<file path="config.mk">
export PLATFORM = ihp-sg13g2
export DESIGN_NAME = mem_arbiter
export DESIGN_NICKNAME = d
export VERILOG_FILES = /design/src/rtl/mem_arb_pkg.sv /design/src/rtl/mem_arbiter_rr_pick3.sv /design/src/rtl/mem_arbiter.sv
export SDC_FILE = /design/constraint.sdc
export NUM_CORES = 1
export LEC_CHECK = 0
export BUFFER_PORTS_ARGS = -buffer_cell sg13g2_buf_2
export CAP_MARGIN = 5
export CORE_UTILIZATION = 59
export DETAILED_ROUTE_END_ITERATION = 8
export PLACE_DENSITY = 0.95
export SYNTH_ARGS = -nofsm -noshare
export SYNTH_HDL_FRONTEND = slang
export SYNTH_SLANG_ARGS = --single-unit
</file>
<file path="constraint.sdc">
create_clock -name clk -period 1.9 [get_ports clk]
set_clock_uncertainty 0.05 [all_clocks]
set_input_delay 0.095 -clock clk [delete_from_list [all_inputs] [get_ports clk]]
set_output_delay 0.095 -clock clk [all_outputs]
set_load 0.005 [all_outputs]
</file>
<file path="src/rtl/mem_arb_pkg.sv">
// Shared constants, state encoding and round-robin helpers for the RAM-port arbiter.
package mem_arb_pkg;

  localparam int NPORTS_DEF  = 3;
  localparam int ADDR_W_DEF  = 27;
  localparam int PORT_ICACHE = 0;
  localparam int PORT_DCACHE = 1;
  localparam int PORT_DMA    = 2;

  typedef enum logic {
    ARB_IDLE = 1'b0,
    ARB_WAIT = 1'b1
  } arb_state_t;

  // Fold a 0..5 sum back into the 0..2 port range.
  function automatic logic [1:0] wrap3(input logic [2:0] v);
    return (v >= 3'd3) ? 2'(v - 3'd3) : v[1:0];
  endfunction

  function automatic logic [1:0] next_rr(input logic [1:0] idx);
    return wrap3({1'b0, idx} + 3'd1);
  endfunction

endpackage

</file>
<file path="src/rtl/mem_arbiter_rr_pick3.sv">
// Combinational round-robin picker over three request slots.
module rr_pick3
  import mem_arb_pkg::*;
(
  input  logic [2:0] valid,
  input  logic [1:0] rr,
  output logic [1:0] grant_idx,
  output logic       any
);

  logic [1:0] w_idx;

  // Scan from the farthest candidate back to rr so the closest valid slot wins.
  always_comb begin
    grant_idx = 2'd0;
    w_idx     = 2'd0;
    any       = |valid;
    for (int i = 2; i >= 0; i--) begin
      w_idx = wrap3({1'b0, rr} + 3'(i));
      if (valid[w_idx]) grant_idx = w_idx;
    end
  end

endmodule

</file>
<file path="src/rtl/mem_arbiter.sv">
// Per-beat round-robin arbiter sharing one RAM port between icache, dcache and DMA,
// with completion routing and post-DMA-write line invalidation.
module mem_arbiter
  import mem_arb_pkg::*;
#(
  parameter int NPORTS   = NPORTS_DEF,
  parameter int ADDR_W   = ADDR_W_DEF,
  parameter int DMA_PORT = PORT_DMA
) (
  input  logic                     clk,
  input  logic                     rst,
  input  logic [NPORTS-1:0]        c_req,
  input  logic [NPORTS-1:0]        c_we,
  input  logic [4*NPORTS-1:0]      c_be,
  input  logic [ADDR_W*NPORTS-1:0] c_addr,
  input  logic [32*NPORTS-1:0]     c_wdata,
  output logic [31:0]              c_rdata,
  output logic [NPORTS-1:0]        c_ready,
  output logic [NPORTS-1:0]        c_busy,
  output logic [NPORTS-1:0]        c_oob,
  input  logic [1:0]               cache_idle,
  output logic                     inv_valid,
  output logic [ADDR_W-1:0]        inv_addr,
  output logic                     mem_req,
  output logic                     mem_we,
  output logic [3:0]               mem_be,
  output logic [ADDR_W-1:0]        mem_addr,
  output logic [31:0]              mem_wdata,
  input  logic [31:0]              mem_rdata,
  input  logic                     mem_ready,
  input  logic                     mem_busy,
  input  logic                     mem_error_oob
);

  arb_state_t                    r_state, w_state_nxt;
  logic [NPORTS-1:0]             r_slot_vld, r_slot_we;
  logic [NPORTS-1:0][3:0]        r_slot_be;
  logic [NPORTS-1:0][ADDR_W-1:0] r_slot_addr;
  logic [NPORTS-1:0][31:0]       r_slot_wdata;
  logic [1:0]                    r_rr, r_owner;
  logic                          r_mem_req, r_mem_we;
  logic [3:0]                    r_mem_be;
  logic [ADDR_W-1:0]             r_mem_addr;
  logic [31:0]                   r_mem_wdata;
  logic [31:0]                   r_rdata;
  logic [NPORTS-1:0]             r_ready, r_oob;
  logic                          r_inv_valid;
  logic [ADDR_W-1:0]             r_inv_addr;

  logic [NPORTS-1:0] w_inflight, w_accept, w_busy;
  logic [1:0]        w_gidx;
  logic              w_any, w_grant, w_done, w_inv_set, w_inv_clr;

  rr_pick3 u_pick (
    .valid     (r_slot_vld),
    .rr        (r_rr),
    .grant_idx (w_gidx),
    .any       (w_any)
  );

  // A pulse landing on a full slot or an in-flight port is dropped outright.
  always_comb begin
    w_inflight = '0;
    w_accept   = '0;
    w_busy     = '0;
    for (int p = 0; p < NPORTS; p++) begin
      w_inflight[p] = (r_state == ARB_WAIT) && (r_owner == 2'(p));
      w_accept[p]   = c_req[p] && !r_slot_vld[p] && !w_inflight[p];
      w_busy[p]     = r_slot_vld[p] || w_inflight[p] || ((p == DMA_PORT) && r_inv_valid);
    end
  end

  always_comb begin
    w_state_nxt = r_state;
    w_grant     = 1'b0;
    w_done      = 1'b0;
    case (r_state)
      ARB_IDLE: if (w_any && !mem_busy) begin
        w_grant     = 1'b1;
        w_state_nxt = ARB_WAIT;
      end
      ARB_WAIT: if (mem_ready) begin
        w_done      = 1'b1;
        w_state_nxt = ARB_IDLE;
      end
      default: w_state_nxt = ARB_IDLE;
    endcase
  end

  assign w_inv_set = w_done && (r_owner == 2'(DMA_PORT)) && r_mem_we;
  assign w_inv_clr = r_inv_valid && (cache_idle == 2'b11);

  always_ff @(posedge clk) begin
    if (rst) r_state <= ARB_IDLE;
    else     r_state <= w_state_nxt;
  end

  always_ff @(posedge clk) begin
    if (rst) begin
      r_slot_vld   <= '0;
      r_slot_we    <= '0;
      r_slot_be    <= '0;
      r_slot_addr  <= '0;
      r_slot_wdata <= '0;
    end else begin
      for (int p = 0; p < NPORTS; p++) begin
        if (w_accept[p]) begin
          r_slot_vld[p]   <= 1'b1;
          r_slot_we[p]    <= c_we[p];
          r_slot_be[p]    <= c_be[4*p +: 4];
          r_slot_addr[p]  <= c_addr[ADDR_W*p +: ADDR_W];
          r_slot_wdata[p] <= c_wdata[32*p +: 32];
        end else if (w_grant && (w_gidx == 2'(p))) begin
          r_slot_vld[p] <= 1'b0;
        end
      end
    end
  end

  always_ff @(posedge clk) begin
    if (rst) begin
      r_rr        <= 2'd0;
      r_owner     <= 2'd0;
      r_mem_req   <= 1'b0;
      r_mem_we    <= 1'b0;
      r_mem_be    <= '0;
      r_mem_addr  <= '0;
      r_mem_wdata <= '0;
      r_rdata     <= '0;
      r_ready     <= '0;
      r_oob       <= '0;
      r_inv_valid <= 1'b0;
      r_inv_addr  <= '0;
    end else begin
      r_mem_req <= w_grant;
      r_ready   <= '0;
      r_oob     <= '0;
      if (w_grant) begin
        r_mem_we    <= r_slot_we[w_gidx];
        r_mem_be    <= r_slot_be[w_gidx];
        r_mem_addr  <= r_slot_addr[w_gidx];
        r_mem_wdata <= r_slot_wdata[w_gidx];
        r_owner     <= w_gidx;
        r_rr        <= next_rr(w_gidx);
      end
      if (w_done) begin
        r_rdata          <= mem_rdata;
        r_ready[r_owner] <= 1'b1;
        r_oob[r_owner]   <= mem_error_oob;
      end
      // mem_addr still holds the completed beat's address here.
      if (w_inv_set) begin
        r_inv_valid <= 1'b1;
        r_inv_addr  <= r_mem_addr;
      end else if (w_inv_clr) begin
        r_inv_valid <= 1'b0;
      end
    end
  end

  assign c_rdata   = r_rdata;
  assign c_ready   = r_ready;
  assign c_oob     = r_oob;
  assign c_busy    = w_busy;
  assign inv_valid = r_inv_valid;
  assign inv_addr  = r_inv_addr;
  assign mem_req   = r_mem_req;
  assign mem_we    = r_mem_we;
  assign mem_be    = r_mem_be;
  assign mem_addr  = r_mem_addr;
  assign mem_wdata = r_mem_wdata;

endmodule

</file>
==> impl_metrics.json, run 1 <==
{
  "synth_cell_types": 27,
  "total_power_mw": 18.59,
  "cts_buffer_depth": 3,
  "htreeDepth": 3,
  "nNetsFinal": 2881,
  "vias_per_cell": 6.507,
  "setup_tns_ns": 0,
  "worstHoldPathCells": 5,
  "synth_area_per_cell_sq_um": 17.23,
  "endpoint_kind": "flip-flop",
  "critical_path_required_ns": 1.95,
  "worstRegToRegCells": 8,
  "fp-row-count": 56,
  "period_minus_slack_ns": 1.777,
  "worst_slew_pin_slew_ns": 0.3826,
  "vias": 17260,
  "cts.sinks": 330,
  "grt_start_max_net_pins": 9,
  "postLayoutCellArea_sq_um": 39170,
  "p_leak_nw": 780.7,
  "cp.arrival_ns": 1.83,
  "drv_slew": 0,
  "ctsRootBufferMaster": "buf_8",
  "yosysTopAreaCellShare_pct": 58.61,
  "reg2reg_from": "r_owner[0]",
  "yosys_warnings": 1,
  "portBuffers": 367,
  "whs_ns": 0.1135,
  "max-slew-margin-rel_pct": 84.74,
  "synth_area_leader_cell": "dfrbpq_1",
  "antenna_found_initial": 0,
  "cts.reportedPaths.clkPinSlew_ns": 0.03,
  "syn2layout_area_growth_pct": 42.00,
  "regToRegSetupSlack_ns": 0.12,
  "rsz0062_at_grt": "false",
  "drive_above_1_share_pct": 17.35,
  "grt_pass1_vias": 16470,
  "hp-class": "input pin to flip-flop",
  "finalCritPeriodShare_pct": 93.55,
  "dieArea_sq_um": 63110,
  "cts-buffers-inserted": 51,
  "fmax_ghz": 0.5626,
  "cp-start-kind": "flip-flop",
  "nWellTaps": 0,
  "cp_max_fo": 8,
  "drt_first_pass_iters": 5,
  "gp_congestion": 0.5894,
  "ys_ff_latch": 330,
  "post-synth-top-count-cell": "nand2_1",
  "antennaDiodeCount": 0,
  "drv_fanout": 0,
  "max_cap_violations": 0,
  "cts_tree": "done",
  "start_util_pct": 60.46,
  "synth-main-ff-cell": "dfrbpq_1",
  "hold_violations": 0,
  "dp_hpwl_um": 55140,
  "drc": 0,
  "setup_viol": 0,
  "seq_area_sq_um": 16170,
  "overflow": 0,
  "p_per_area_nw_per_um2": 474.7,
  "hold_end": "r_owner[1]",
  "design.core.area_sq_um": 45620,
  "fp.dieW_um": 251.2,
  "critical_path.startpoint": "r_owner[0]",
  "antenna_left": 0,
  "fill_cells": 1331,
  "drt_iter0_markers": 2133,
  "min_from": "mem_busy",
  "multi_input_area_sq_um": 9125,
  "track_usage_pct": 19.55,
  "grt_pass1_wl_um": 136600,
  "netlist_instances": 1601,
  "io-pin-count": 368,
  "syn_area_sq_um": 27580,
  "irDropWorstVdd_uv": 19620,
  "drt-total-wl_um": 95970,
  "critPathKind": "flip-flop to flip-flop",
  "die_y_um": 251.2,
  "yosys-top-cells-count": "511 x nand2_1, 330 x dfrbpq_1, 261 x a21oi_1",
  "status": "finished clean",
  "yosys-top-cells-area": "dfrbpq_1 59%, nand2_1 13%, a21oi_1 8.6%",
  "clk_latency_ns": 0.33,
  "rr_endpoint": "mem_addr[10]",
  "wl_per_cell_um": 36.19,
  "ys_seq_area_share_pct": 58.61,
  "place_area_sq_um": 32970
}
[critical path, stage by stage, from the launching register on]
cell and delay (ns):
dfrbpq_1 0.20, buf_2 0.13, nor2_2 0.04, a221oi_1 0.17
nand2b_2 0.18, buf_2 0.14, buf_4 0.15, o21ai_1 0.13
a221oi_1 0.36
[registers in the layout, indices dropped and copies added (netlist names), 2 cells and up]
name / flops
r_owner: 2
r_slot_be: 12
r_slot_addr: 81
r_slot_wdata: 96
mem_addr: 27
c_rdata: 32
inv_addr: 27
r_slot_we: 3
r_slot_vld: 3
mem_wdata: 32
c_ready: 3
mem_be: 4
c_oob: 3
[layer usage]
metal	global-route usage, %	wire (um)
Metal4	7.520	16790
Metal3	23.53	33730
Metal2	50.76	45330
Metal5	0	108
[cells in the final DEF (no fill, tap or decap), drive strengths merged]
cell type | synthesis | layout
buf | 133 | 626
nand2 | 512 | 512
dfrbpq | 330 | 330
tiehi | 1 | 330
a21oi | 261 | 261
dlygate4sd3 | 0 | 229
o21ai | 131 | 131
inv | 72 | 72
a221oi | 67 | 67
nand2b | 67 | 67
and2 | 10 | 10
nor2 | 5 | 5
nor2b | 4 | 4
a21o | 2 | 2
and3 | 2 | 2
and4 | 1 | 1
nor3 | 1 | 1
nand3 | 1 | 1
or2 | 1 | 1
[how the worst max path moves through the flow]
stage | end | slack, ns | depth (start not counted)
finish | mem_addr[10] | 0.12 | 8
global route | mem_addr[10] | 0.03 | 8
detailed placement | mem_addr[22] | 0.22 | 9
CTS | mem_addr[22] | 0.11 | 9
global placement | mem_addr[8] | 0.38 | 8
floorplan | mem_addr[0] | 0.79 | 9
[through the flow]
step	setup WS (ns)	std cells	util [%]
2_1_floorplan	0.7876	1930	-
3_3_place_gp	0.3831	2360	72.21
3_5_place_dp	0.2199	2363	72.26
4_1_cts	0.1114	2650	85.79
5_1_grt	0.03074	2652	85.85
6_report	0.1226	2652	85.85
[kinds of logic (layout without fill, tap and decap cells)]
group	count (synthesis)	after routing	share of synthesized area, %
DFF	330	330	58.61
AOI/OAI and AO/OA	461	461	16.51
and+or+nand+nor	604	604	16.57
other	1	330	0.02631
buffers and inverters	205	927	8.276
[where the power goes]
| part | switching, mW | internal (mW) | total [mW] |
|---|---|---|---|
| registers | 0.253 | 10.0 | 10.3 |
| logic | 1.17 | 0.858 | 2.03 |
| clock network | 2.23 | 4.07 | 6.30 |
[what timing repair did]
| item | in CTS | in global routing |
|---|---|---|
| hold buffers | 229 | 0 |
| endpoints found under the hold margin | 230 | 0 |
| setup buffers | 0 | 2 |
| gates resized for setup | 0 | 3 |
| setup endpoints to repair | 0 | 3 |
[cell type report]
type	count	share of cell area [%]
flip-flops and latches	330	41.28
multi-input cells	1065	23.30
repair buffers	797	22.09
clock buffers	58	6.217
tie cells	330	6.115
inverters	72	1.005
Note: power is estimated with default switching activity, not from simulation.
==> run 2, diff against run 1 <==
--- a/config.mk
+++ b/config.mk
@@ -5,7 +5,7 @@
 export SDC_FILE = /design/constraint.sdc
 export NUM_CORES = 1
 export LEC_CHECK = 0
-export BUFFER_PORTS_ARGS = -buffer_cell sg13g2_buf_2
+export BUFFER_PORTS_ARGS = -buffer_cell sg13g2_buf_4
 export CAP_MARGIN = 5
 export CORE_UTILIZATION = 59
 export DETAILED_ROUTE_END_ITERATION = 8
==> constraint.sdc (replaced) <==
create_clock -name clk -period 1.9 [get_ports clk]
set_clock_uncertainty 0.05 [all_clocks]
set_input_delay 0.095 -clock clk [delete_from_list [all_inputs] [get_ports clk]]
set_output_delay 0.095 -clock clk [all_outputs]
set_load 0.02 [all_outputs]
==> run 2 against run 1 <==
Net effect: combinational power increased by 18%; clock power increased by 2%; critical path depth decreased by 1; critical endpoint is now r_slot_addr[42]; largest power group unchanged.
==> impl_metrics.json, run 2 (synthesized netlist as in run 1, its figures left out) <==
{
  "cts-resized-gates": 0,
  "total_power_mw": 19.09,
  "dp_hpwl_um": 56640,
  "antenna_left": 0,
  "htreeDepth": 3,
  "grt_start_max_net_pins": 9,
  "fill_cells": 1049,
  "drt_first_pass_iters": 5,
  "metal2_length_um": 46910,
  "vias_per_cell": 6.729,
  "setup_viol": 0,
  "drc": 0,
  "wl_per_cell_um": 38.62,
  "p_per_area_nw_per_um2": 463.3,
  "die_y_um": 251.2,
  "reg2reg_from": "r_owner[0]",
  "whs_ns": 0.1091,
  "critical_path_required_ns": 2.00,
  "worstHoldPathCells": 5,
  "finalCritPeriodShare_pct": 94.63,
  "critPathSlowestCell": "and2_1",
  "drv_slew": 0,
  "top_register": "r_slot_wdata",
  "gp_congestion": 0.5880,
  "worst_slew_pin_slew_ns": 0.4940,
  "largest_reg_flops": 96,
  "vias": 17860,
  "fmax_ghz": 0.5562,
  "drt_iter0_markers": 2139,
  "fp.dieW_um": 251.2,
  "min_from": "mem_busy",
  "rr_endpoint": "r_slot_addr[42]",
  "grt_pass1_wl_um": 144500,
  "nWellTaps": 0,
  "track_usage_pct": 20.86,
  "io-pin-count": 368,
  "antennaDiodeCount": 0,
  "cts_tree": "done",
  "period_minus_slack_ns": 1.798,
  "wl_metal4_um": 19150,
  "max_cap_violations": 0,
  "worstRegToRegCells": 7,
  "dieArea_sq_um": 63110,
  "syn2layout_area_growth_pct": 49.41,
  "rsz0062_at_grt": "false",
  "critical_path.max_stage_delay_ns": 0.28,
  "crit_top_cell": "buf_1",
  "dr_wl_metal3_um": 36320,
  "setup_tns_ns": 0,
  "status": "finished clean",
  "regToRegSetupSlack_ns": 0.10,
  "p_leak_nw": 738.2,
  "drv_fanout": 0,
  "grt_pass1_vias": 16810,
  "critPathKind": "flip-flop to flip-flop",
  "antenna_found_initial": 0,
  "start_util_pct": 60.46,
  "clk_latency_ns": 0.32,
  "drive_above_1_share_pct": 17.18,
  "irDropWorstVdd_uv": 9448,
  "cp-start-kind": "flip-flop",
  "critical_path.startpoint": "r_owner[0]",
  "nNetsFinal": 2883,
  "ctsRootBufferMaster": "buf_8",
  "endpoint_kind": "flip-flop",
  "cp.arrival_ns": 1.89,
  "routed.top_layer": "Metal5",
  "portBuffers": 367,
  "cp_max_fo": 8,
  "cts_buffer_depth": 3,
  "hold_end": "r_owner[1]",
  "drt-total-wl_um": 102500,
  "final_common_cell": "nand2_1",
  "max-slew-margin-rel_pct": 80.30,
  "hold_violations": 0,
  "hp-class": "input pin to flip-flop",
  "design.core.area_sq_um": 45620,
  "cts-buffers-inserted": 51,
  "cts.reportedPaths.clkPinSlew_ns": 0.03,
  "crit_chain": "buf_1, a21oi_1, and2_1, buf_1, buf_1, nand2_1, a21oi_1",
  "top_regs": "r_slot_wdata x96, r_slot_addr x81",
  "final_core_util_pct": 90.33,
  "cts.sinks": 330,
  "final_cell_mix": "511 x nand2_1, 369 x buf_4, 330 x dfrbpq_1, 330 x tiehi, 261 x a21oi_1",
  "overflow": 0,
  "fp-row-count": 56
}
## run 2: cell count changes in the layout (fill, tap and decap cells not counted), sizes merged
cell,delta
buf,+1
dlygate4sd3,+1
## run 2: routing by layer
metal | track usage [%] | up-vias
Metal3 | 25.22 | 1955
Metal4 | 8.591 | 38
Metal2 | 53.47 | 8486
Metal1 | - | 7380
Metal5 | 0 | -
## run 2: worst max path at each step
| stage | endpoint | slack [ns] |
|---|---|---|
| floorplan | mem_addr[0] | 0.79 |
| global placement | mem_addr[8] | 0.37 |
| detailed placement | mem_addr[8] | 0.28 |
| CTS | mem_addr[21] | 0.17 |
| global route | mem_wdata[4] | 0.006 |
| finish | r_slot_addr[42] | 0.10 |
## run 2: where the power goes
part / internal [mW] / switching (mW)
logic: 1.05 / 1.34
registers: 10.0 / 0.278
clock network: 4.08 / 2.34
total: 15.1 / 3.95
## run 2: what timing repair did
action	in CTS	in global routing
setup buffers	0	0
hold buffers	230	0
endpoints found under the hold margin	233	0
## run 2: worst max-delay path: cells and delay by family, from the launching register on
| kind | cells | cell delay, ns |
|---|---|---|
| flip-flops | 1 | 0.19 |
| AND/OR/NAND/NOR | 2 | 0.39 |
| buffers and inverters | 3 | 0.58 |
| AO/OA/AOI/OAI | 2 | 0.41 |
## run 2: cell type report
cell class | instances | area, sq um | share of cell area (%)
Inverter | 72 | 393.7 | 0.9554
Tie cell | 330 | 2395 | 5.812
Timing Repair Buffer | 799 | 10690 | 25.95
Clock buffer | 58 | 2435 | 5.909
Sequential cell | 330 | 16170 | 39.23
Multi-Input combinational cell | 1065 | 9125 | 22.14
## run 2: stage by stage
stage / cells / setup slack (ns) / cell area, sq um
5_1_grt: 2654 / 0.006417 / 41210
6_report: 2654 / 0.1021 / 41210
3_5_place_dp: 2366 / 0.2813 / 35020
4_1_cts: 2654 / 0.1665 / 41210
3_3_place_gp: 2365 / 0.3724 / 35010
2_1_floorplan: 1930 / 0.7876 / 29970
